File: src/rtl/full_adder.sv
// Registered ripple-carry adder cell with carry, signed-overflow and zero flags.
// WIDTH=1 is the single-bit building block; wider instances chain per-bit cells.

// One bit of the ripple chain: sum and majority carry.
module full_adder_bit (
  input  logic a,
  input  logic b,
  input  logic ci,
  output logic s,
  output logic co
);
  assign s  = a ^ b ^ ci;
  assign co = (a & b) | (a & ci) | (b & ci);
endmodule

module full_adder #(
  parameter int WIDTH = 1
) (
  input  logic             clk,
  input  logic             rst,
  input  logic             in_valid,
  input  logic [WIDTH-1:0] A,
  input  logic [WIDTH-1:0] B,
  input  logic             Cin,
  output logic [WIDTH-1:0] S,
  output logic             Cout,
  output logic             V,
  output logic             Z,
  output logic             out_valid
);

  // c[i] is the carry into bit i; c[WIDTH] leaves the MSB.
  logic [WIDTH:0]   c;
  logic [WIDTH-1:0] sum;

  assign c[0] = Cin;

  for (genvar i = 0; i < WIDTH; i++) begin : g_bit
    full_adder_bit u_bit (
      .a  (A[i]),
      .b  (B[i]),
      .ci (c[i]),
      .s  (sum[i]),
      .co (c[i+1])
    );
  end

  // Overflow when carry into and out of the sign bit differ; for WIDTH=1
  // the carry into the sign bit is Cin itself.
  logic ovf;
  logic zro;
  assign ovf = c[WIDTH] ^ c[WIDTH-1];
  assign zro = ~|sum;

  // Result registers: load on accepted input, hold otherwise; reset wins.
  always_ff @(posedge clk) begin
    if (rst) begin
      S         <= '0;
      Cout      <= 1'b0;
      V         <= 1'b0;
      Z         <= 1'b1;
      out_valid <= 1'b0;
    end else begin
      out_valid <= in_valid;
      if (in_valid) begin
        S    <= sum;
        Cout <= c[WIDTH];
        V    <= ovf;
        Z    <= zro;
      end
    end
  end

endmodule

File: config.mk
export PLATFORM = ihp-sg13g2
export DESIGN_NAME = full_adder
export DESIGN_NICKNAME = d
export VERILOG_FILES = /design/src/rtl/full_adder.sv
export SDC_FILE = /design/constraint.sdc
export NUM_CORES = 1
export LEC_CHECK = 0
export ABC_AREA = 1
export BUFFER_PORTS_ARGS = -buffer_cell sg13g2_buf_4
export CORE_AREA = 18 18 81 84
export DETAILED_ROUTE_END_ITERATION = 7
export DIE_AREA = 0 0 99 102
export HOLD_SLACK_MARGIN = 0.12
export MAX_ROUTING_LAYER = Metal4
export PLACE_DENSITY_LB_ADDON = 0.15
export RECOVER_POWER = 50
export SYNTH_ARGS = -nofsm -noshare
export SYNTH_HDL_FRONTEND = slang
export SYNTH_SLANG_ARGS = --single-unit
export TNS_END_PERCENT = 1
File: constraint.sdc
create_clock -name clk -period 1 [get_ports clk]
set_clock_uncertainty 0.15 [all_clocks]
set_input_delay 0.25 -clock clk [delete_from_list [all_inputs] [get_ports clk]]
set_output_delay 0.25 -clock clk [all_outputs]
set_load 0.01 [all_outputs]
==> results.toml, run 1 <==
[routing]
dr.pass1.iters = 4
routed_wirelength_um = 939
drc = 0
antenna_left = 0
viasPerCell = 4.63
via_count = 236
routedWlPerCell_um = 18.4
drt_first_iter_violations = 11

[synthesis]
synth_area_um2 = 470
ys_ff_latch = 5
synth_top_area_share_pct = 52.1
syn_area_per_cell_um2 = 14.7
synth-main-ff-cell = "dfrbpq_1"
syn_inst = 32
synth_area_leaders = "dfrbpq_1 (52%), nand2_1 (11%), nand3_1 (7.7%), nand2_2 (7.0%), a21oi_1 (5.8%)"
synth_most_common_cell = "nand2_1"
yosys-top-cells-count = "nand2_1 (7), dfrbpq_1 (5), nand3_1 (4), a21oi_1 (3), nand2_2 (3)"
yosysSeqAreaShare_pct = 52.1
yosysTopAreaCell = "dfrbpq_1"
ys_warn_count = 1
yosysUniqueCellTypes = 12

[cells_and_area]
syn_to_final_growth_pct = 46.3
fin_nets = 58
drive_gt1_share_pct = 31.4
fin_cells = 51
antenna_cells = 0

[pwr]
p_seq_share_pct = 61.8
pwr-share-clk_pct = 25.4
power.leakage_nw = 209
intPower_uw = 374
netSwitchingFraction_pct = 19.0
vdd_drop_max_uv = 2480
power_density_mw_per_mm2 = 672
combPwrFrac_pct = 12.8
power.switching_uw = 87.6

[floorplan]
tap_cells = 0
coreArea_mm2 = 0.00401
fp-row-count = 17
dieArea_mm2 = 0.0101
die_w_um = 99
floorplan.initialDensity_pct = 11.7
die_h_um = 102
io_pins = 11

[global_route]
antenna_found_initial = 0
grt_usage_pct = 2.22
grt-ovfl-total = 0
grt_pass1_vias = 259
grt_max_degree = 6
grt_pass1_wl_um = 1540

[critical_path]
max_stage_delay_ps = 410
critPathLaunch = "rst"
cp.required_ps = 880
worstPathMaxFanout = 4
critPathTopFamily = "buffers and inverters"
path_buf_inv = 2
start_kind = "input port"
crit_arrival_ps = 840
endpoint_kind = "flip-flop"
r2r-start = "S"
crit_chain = "dlygate4sd3_1 > inv_1 > o21ai_1 > a21oi_1"
critPathKind = "input port to flip-flop"
cp_slowest_cell = "dlygate4sd3_1"

[timing]
rsz0062_at_grt = "no"
setup_viol = 0
maxSlewHeadroom_pct = 96.3
finalCritPeriodShare_pct = 95.6
drv_fanout = 0
fmax_mhz = 1050
worst_pin_slew_ps = 93.0
tns_ps = 0
period_needed_ps = 956
slew_violations = 0
hold_viol = 0

[clocking]
cts_tree = "done"
numClockSinks = 5
cts_root_buf = "buf_2"
h-tree-depth = 1
numCtsBuffers = 3
clkTransAtPathRegs_ps = 40
clock_path_buffers = 2
clkLatencyLatePin_ps = 150

[place]
globalplace.congestion = 0.570
dp_cells = 46
port_buffers = 10
hpwl_um = 796

[flow_run]
maxCapViolations = 0

[worst_hold_path]
hold_start = "in_valid"
hold_class = "input port to flip-flop"

[outcome]
outcome = "completed"
-- cells by family (layout without fill, tap and decap cells) --
| group | after synthesis | after routing | share of synthesized area [%] |
|---|---|---|---|
| compound gates | 5 | 5 | 10.0 |
| buf+inv | 5 | 20 | 7.72 |
| flops | 5 | 5 | 52.1 |
| other cells | 1 | 5 | 1.54 |
| simple gates | 16 | 16 | 28.6 |
-- power groups by stage --
| stage | registers [mW] | logic (mW) | clock network, mW |
|---|---|---|---|
| finish | 0.285 | 0.0591 | 0.118 |
| global route | 0.286 | 0.0682 | 0.138 |
| CTS | 0.286 | 0.0654 | 0.122 |
| detailed placement | 0.289 | 0.0604 | 0 |
| global placement | 0.289 | 0.0610 | 0 |
| floorplan | 0.290 | 0.0227 | 0 |
-- repair_timing --
item                                    4_1_cts  5_1_grt
endpoints found under the hold margin         4        0
endpoints found under the setup margin        0        1
gates resized for setup                       0        0
hold buffers                                  2        0
setup buffers                                 0        0
-- worst min-delay path: cells and delay by family --
family	cells	cell delay, ps
AND/OR/NAND/NOR	1	40
buffers and inverters	1	70
AO/OA/AOI/OAI	1	50
-- flip-flops by register name, summed over array words and instances, names as in the netlist --
name / cells
Z: 1
S: 1
Cout: 1
out_valid: 1
V: 1
-- worst paths after layout --
kind | to | slack (ps) | cells after the start
setup / recovery | V | 40 | 4
hold reg to reg | S | 170 | 2
setup reg to reg | S | 400 | 2
hold / removal | S | 140 | 3
-- layer usage --
metal	share of wire [%]	track usage, %	wire (um)
Metal3	51	3.16	477
Metal5	0	-	0
Metal4	1.4	0	13
Metal2	48	3.24	448
-- placed cells by master (no fill, tap or decap) --
cell type	count
o21ai_1	1
a21oi_1	3
dlygate4sd1_1	1
inv_4	1
buf_4	7
inv_2	2
buf_2	3
nor2_1	2
dlygate4sd3_1	2
buf_1	1
tiehi	5
nand2_2	3
nand2_1	7
inv_1	3
nand3_1	4
a22oi_1	1
dfrbpq_1	5
-- layout make-up --
class / count / area, um^2
Multi-Input combinational cell: 21 / 181
Tie cell: 5 / 36.3
Clock buffer: 3 / 27.2
Fill cell: 300 / 3320
Sequential cell: 5 / 245
Inverter: 5 / 36.3
Clock inverter: 1 / 5.44
Timing Repair Buffer: 11 / 156
-- per-stage QoR --
stage / worst slack [ps] / util, % / hold slack (ps) / power (mW) / cell area (um^2)
after floorplan: 215 / - / 152 / 0.313 / 499
after global placement: 70.2 / 16.1 / 155 / 0.350 / 644
after detailed placement: 77.8 / 16.1 / 160 / 0.349 / 644
after CTS: 16.8 / 17.7 / 138 / 0.473 / 709
after global routing: 1.27 / 17.1 / 147 / 0.492 / 688
final: 43.9 / 17.1 / 142 / 0.462 / 688
Note: power is estimated with default switching activity, not from simulation.
==> run 2: changes to the inputs <==
--- a/config.mk
+++ b/config.mk
@@ -10,10 +10,12 @@
 export CORE_AREA = 18 18 81 84
 export DETAILED_ROUTE_END_ITERATION = 7
 export DIE_AREA = 0 0 99 102
+export GPL_TIMING_DRIVEN = 0
 export HOLD_SLACK_MARGIN = 0.12
 export MAX_ROUTING_LAYER = Metal4
 export PLACE_DENSITY_LB_ADDON = 0.15
 export RECOVER_POWER = 50
+export SLEW_MARGIN = 20
 export SYNTH_ARGS = -nofsm -noshare
 export SYNTH_HDL_FRONTEND = slang
 export SYNTH_SLANG_ARGS = --single-unit
==> run 2 against run 1 <==
Net effect:
- worst setup slack gained 62 ps
- sequential share of layout area is the same
- fmax up 6.9%
- global-route usage increased by 0.058 points
- sequential power is essentially flat
- hold slack better by 7.2 ps
- design area stayed put
- largest power group unchanged
==> results.toml, run 2 (synthesis gave the netlist of run 1 again) <==
[routing]
wl_metal2_um = 480
viasPerCell = 4.58
drc = 0
routedWlPerCell_um = 18.6
antenna_left = 0
via_count = 238
routed_wirelength_um = 968
wl_metal4_um = 0
wl_metal3_um = 488
dr.pass1.iters = 2
drt_first_iter_violations = 8

[cells_and_area]
multi_input_area_um2 = 174
fin_cells = 52
fin_nets = 59
syn_to_final_growth_pct = 46.3
final_util_pct = 17.1
nFillCells = 311
layout_commonest_cell = "nand2_1"
seq_area_um2 = 245
antenna_cells = 0
final_cell_mix = "nand2_1 (9), buf_4 (7), dfrbpq_1 (5), tiehi (5), nand3_1 (4)"
final_area_um2 = 688
drive_gt1_share_pct = 28.8

[timing]
slew_violations = 0
fin_ws_ps = 106
period_needed_ps = 894
hold_ws_ps = 149
maxSlewHeadroom_pct = 95.6
hold_viol = 0
rsz0062_at_grt = "no"
setup_viol = 0
drv_fanout = 0
tns_ps = 0
finalCritPeriodShare_pct = 89.4
worst_pin_slew_ps = 109
fmax_mhz = 1120

[clocking]
clock_path_buffers = 2
numClockSinks = 5
cts_root_buf = "buf_2"
h-tree-depth = 1
clkLatencyLatePin_ps = 140
cts_tree = "done"
clkTransAtPathRegs_ps = 40
cts_setup_buffers = 0
numCtsBuffers = 3

[place]
dp_cells = 46
placed_cell_area_um2 = 644
port_buffers = 10
pre_cts_ws_ps = 93.2
hpwl_um = 798
globalplace.congestion = 0.570

[global_route]
grt_pass1_vias = 286
grt_max_degree = 6
antenna_found_initial = 0
grt_usage_pct = 2.28
grt_pass1_wl_um = 1680
grt-ovfl-total = 0

[pwr]
power.total_uw = 458
power_density_mw_per_mm2 = 666
power.leakage_nw = 207
vdd_drop_max_uv = 2730

[floorplan]
coreArea_mm2 = 0.00401
tap_cells = 0
die_h_um = 102
dieArea_mm2 = 0.0101
die_w_um = 99
io_pins = 11
fp-row-count = 17
floorplan.initialDensity_pct = 11.7

[critical_path]
start_kind = "input port"
crit_arrival_ps = 770
cp.required_ps = 870
endpoint_kind = "flip-flop"
worstPathMaxFanout = 5
critPathKind = "input port to flip-flop"

[flow_run]
maxCapViolations = 0

[worst_hold_path]
hold_class = "input port to flip-flop"

[outcome]
outcome = "completed"
-- run 2: worst paths after layout --
path / start / to / slack, ps / cells after the start
min: in_valid / S / 150 / 3
min reg2reg: S / S / 160 / 2
max reg2reg: S / S / 410 / 2
max: in_valid / V / 110 / 3
-- run 2: cell type report --
cell class                 instances  share of cell area (%)
clock buffer                       3                    3.96
clock inverter                     1                   0.792
inverter                           5                    5.54
multi-input combinational         21                    25.3
sequential                         5                    35.6
tie                                5                    5.28
timing repair buffer              12                    23.5
-- run 2: worst max-delay path, cell delays in order --
cell	delay, ps
buf_4	70
dlygate4sd3_1	370
a21oi_1	80
-- run 2: where the power goes --
part	switching [mW]	internal (mW)
clock	0.0513	0.0618
combinational	0.0287	0.0308
sequential	0.00367	0.282
-- run 2: timing repair --
item	CTS	global route
hold endpoints to repair	4	0
hold buffers	2	0
gates resized for setup	0	3
setup endpoints to repair	0	1
-- run 2: layer usage --
metal	vias up	track usage [%]	share of wire, %
Metal4	0	0	0
Metal3	0	3.20	50
Metal1	142	-	-
Metal5	-	-	0
Metal2	96	3.39	50
==> run 3: changes to the inputs <==
--- a/config.mk
+++ b/config.mk
@@ -7,14 +7,15 @@
 export LEC_CHECK = 0
 export ABC_AREA = 1
 export BUFFER_PORTS_ARGS = -buffer_cell sg13g2_buf_4
-export CORE_AREA = 18 18 81 84
+export CORE_AREA = 20 20 83 86
 export DETAILED_ROUTE_END_ITERATION = 7
-export DIE_AREA = 0 0 99 102
+export DIE_AREA = 0 0 103 106
 export GPL_TIMING_DRIVEN = 0
 export HOLD_SLACK_MARGIN = 0.12
 export MAX_ROUTING_LAYER = Metal4
 export PLACE_DENSITY_LB_ADDON = 0.15
 export RECOVER_POWER = 50
+export SKIP_LAST_GASP = 1
 export SLEW_MARGIN = 20
 export SYNTH_ARGS = -nofsm -noshare
 export SYNTH_HDL_FRONTEND = slang
==> run 3 against run 2 <==
Net effect:
- die area is 8.1% higher
- core utilization rose by 0.69 points
- power down 1.1%
==> results.toml, run 3 (synthesis gave the netlist of run 1 again) <==
[worst_hold_path]
min_to = "V"
hold_class = "input port to flip-flop"
holdPathStages = 2
hold_start = "in_valid"

[critical_path]
cp.required_ps = 870
crit_chain = "dlygate4sd3_1 > inv_2 > o21ai_1 > a21oi_1"
critPathKind = "input port to flip-flop"
r2r-start = "S"
r2r_setup_slack_ps = 410
cp_slowest_cell = "dlygate4sd3_1"
r2r_cells = 2
endpoint_kind = "flip-flop"
max_stage_delay_ps = 420
crit_arrival_ps = 830
worstPathMaxFanout = 4
r2r-end = "S"
start_kind = "input port"

[floorplan]
die_w_um = 103
fp-row-count = 16
die_h_um = 106
dieArea_mm2 = 0.0109
coreArea_mm2 = 0.00377
floorplan.initialDensity_pct = 12.5
tap_cells = 0
io_pins = 11

[clocking]
numClockSinks = 5
clock_path_buffers = 2
numCtsBuffers = 3
h-tree-depth = 1
cts_root_buf = "buf_2"
cts_setup_buffers = 0
clkLatencyLatePin_ps = 140
clkTransAtPathRegs_ps = 40
cts_tree = "done"

[routing]
routed_wirelength_um = 959
viasPerCell = 4.74
drc = 0
via_count = 237
antenna_left = 0
drt_first_iter_violations = 14
dr.pass1.iters = 2
routedWlPerCell_um = 19.2

[timing]
tns_ps = 0
setup_viol = 0
hold_ws_ps = 124
slew_violations = 0
period_needed_ps = 956
finalCritPeriodShare_pct = 95.6
hold_viol = 0
worst_pin_slew_ps = 105
fmax_mhz = 1050
rsz0062_at_grt = "no"
maxSlewHeadroom_pct = 95.8
drv_fanout = 0

[cells_and_area]
fin_nets = 57
multi_input_area_um2 = 181
antenna_cells = 0
final_cell_mix = "nand2_1 (7), dfrbpq_1 (5), tiehi (5), buf_4 (5), nand3_1 (4)"
syn_to_final_growth_pct = 43.2
seq_area_um2 = 245
layout_commonest_cell = "nand2_1"
drive_gt1_share_pct = 30.0
nFillCells = 282

[global_route]
grt_usage_pct = 2.17
grt_max_degree = 6
antenna_found_initial = 0
grt_pass1_wl_um = 1650
grt_pass1_vias = 268
grt-ovfl-total = 0

[outcome]
outcome = "completed"

[pwr]
power_density_mw_per_mm2 = 673
intPower_uw = 371
pwr-share-clk_pct = 24.8
vdd_drop_max_uv = 6010
netSwitchingFraction_pct = 18.2
power.leakage_nw = 195
combPwrFrac_pct = 12.3
p_seq_share_pct = 62.9
power.switching_uw = 82.3

[place]
hpwl_um = 797
globalplace.congestion = 0.593
port_buffers = 10

[flow_run]
maxCapViolations = 0
## run 3: power groups by stage
| stage | combinational, mW | clock [mW] | sequential [mW] |
|---|---|---|---|
| after floorplan | 0.0227 | 0 | 0.290 |
| after global placement | 0.0610 | 0 | 0.289 |
| after detailed placement | 0.0595 | 0 | 0.289 |
| after CTS | 0.0627 | 0.120 | 0.286 |
| after global routing | 0.0636 | 0.132 | 0.286 |
| final | 0.0557 | 0.112 | 0.285 |
## run 3: area by class of cell
| type | count | area share [%] |
|---|---|---|
| Clock buffer | 3 | 4.04 |
| Clock inverter | 1 | 0.809 |
| Inverter | 5 | 5.66 |
| Multi-Input combinational cell | 21 | 27.0 |
| Sequential cell | 5 | 36.4 |
| Tie cell | 5 | 5.39 |
| Timing Repair Buffer | 10 | 20.8 |
## run 3: worst max-delay path by stage
stage	startpoint	endpoint	slack (ps)	depth (start not counted)
4_1_cts	rst	V	4	5
6_report	rst	V	40	4
5_1_grt	rst	V	5	4
2_1_floorplan	Cin	Z	210	7
3_5_place_dp	B	S	100	7
3_3_place_gp	B	Z	70	8
## run 3: through the flow
| stage | utilization (%) | power (mW) | cell area, um^2 | instances | setup slack, ps |
|---|---|---|---|---|---|
| 2_1_floorplan | - | 0.313 | 499 | 36 | 215 |
| 3_3_place_gp | 17.1 | 0.350 | 644 | 46 | 71.9 |
| 3_5_place_dp | 17.1 | 0.349 | 644 | 46 | 101 |
| 4_1_cts | 18.4 | 0.469 | 693 | 51 | 3.97 |
| 5_1_grt | 17.8 | 0.482 | 673 | 50 | 5.14 |
| 6_report | 17.8 | 0.453 | 673 | 50 | 44.5 |
## run 3: timing repair
item,in CTS,in global routing
endpoints found under the setup margin,0,1
endpoints found under the hold margin,3,0
hold buffers,1,0
gates resized for setup,0,1
## run 3: critical path, delay by kind of cell
kind	cells	cell delay, ps
buffers and inverters	2	470
AO/OA/AOI/OAI	2	100
## run 3: per-layer routing
layer	vias to the layer above	track usage, %	wire length, um
Metal1	136	-	-
Metal2	101	2.94	397
Metal3	0	3.16	562
Metal4	0	0	0
Metal5	-	-	0
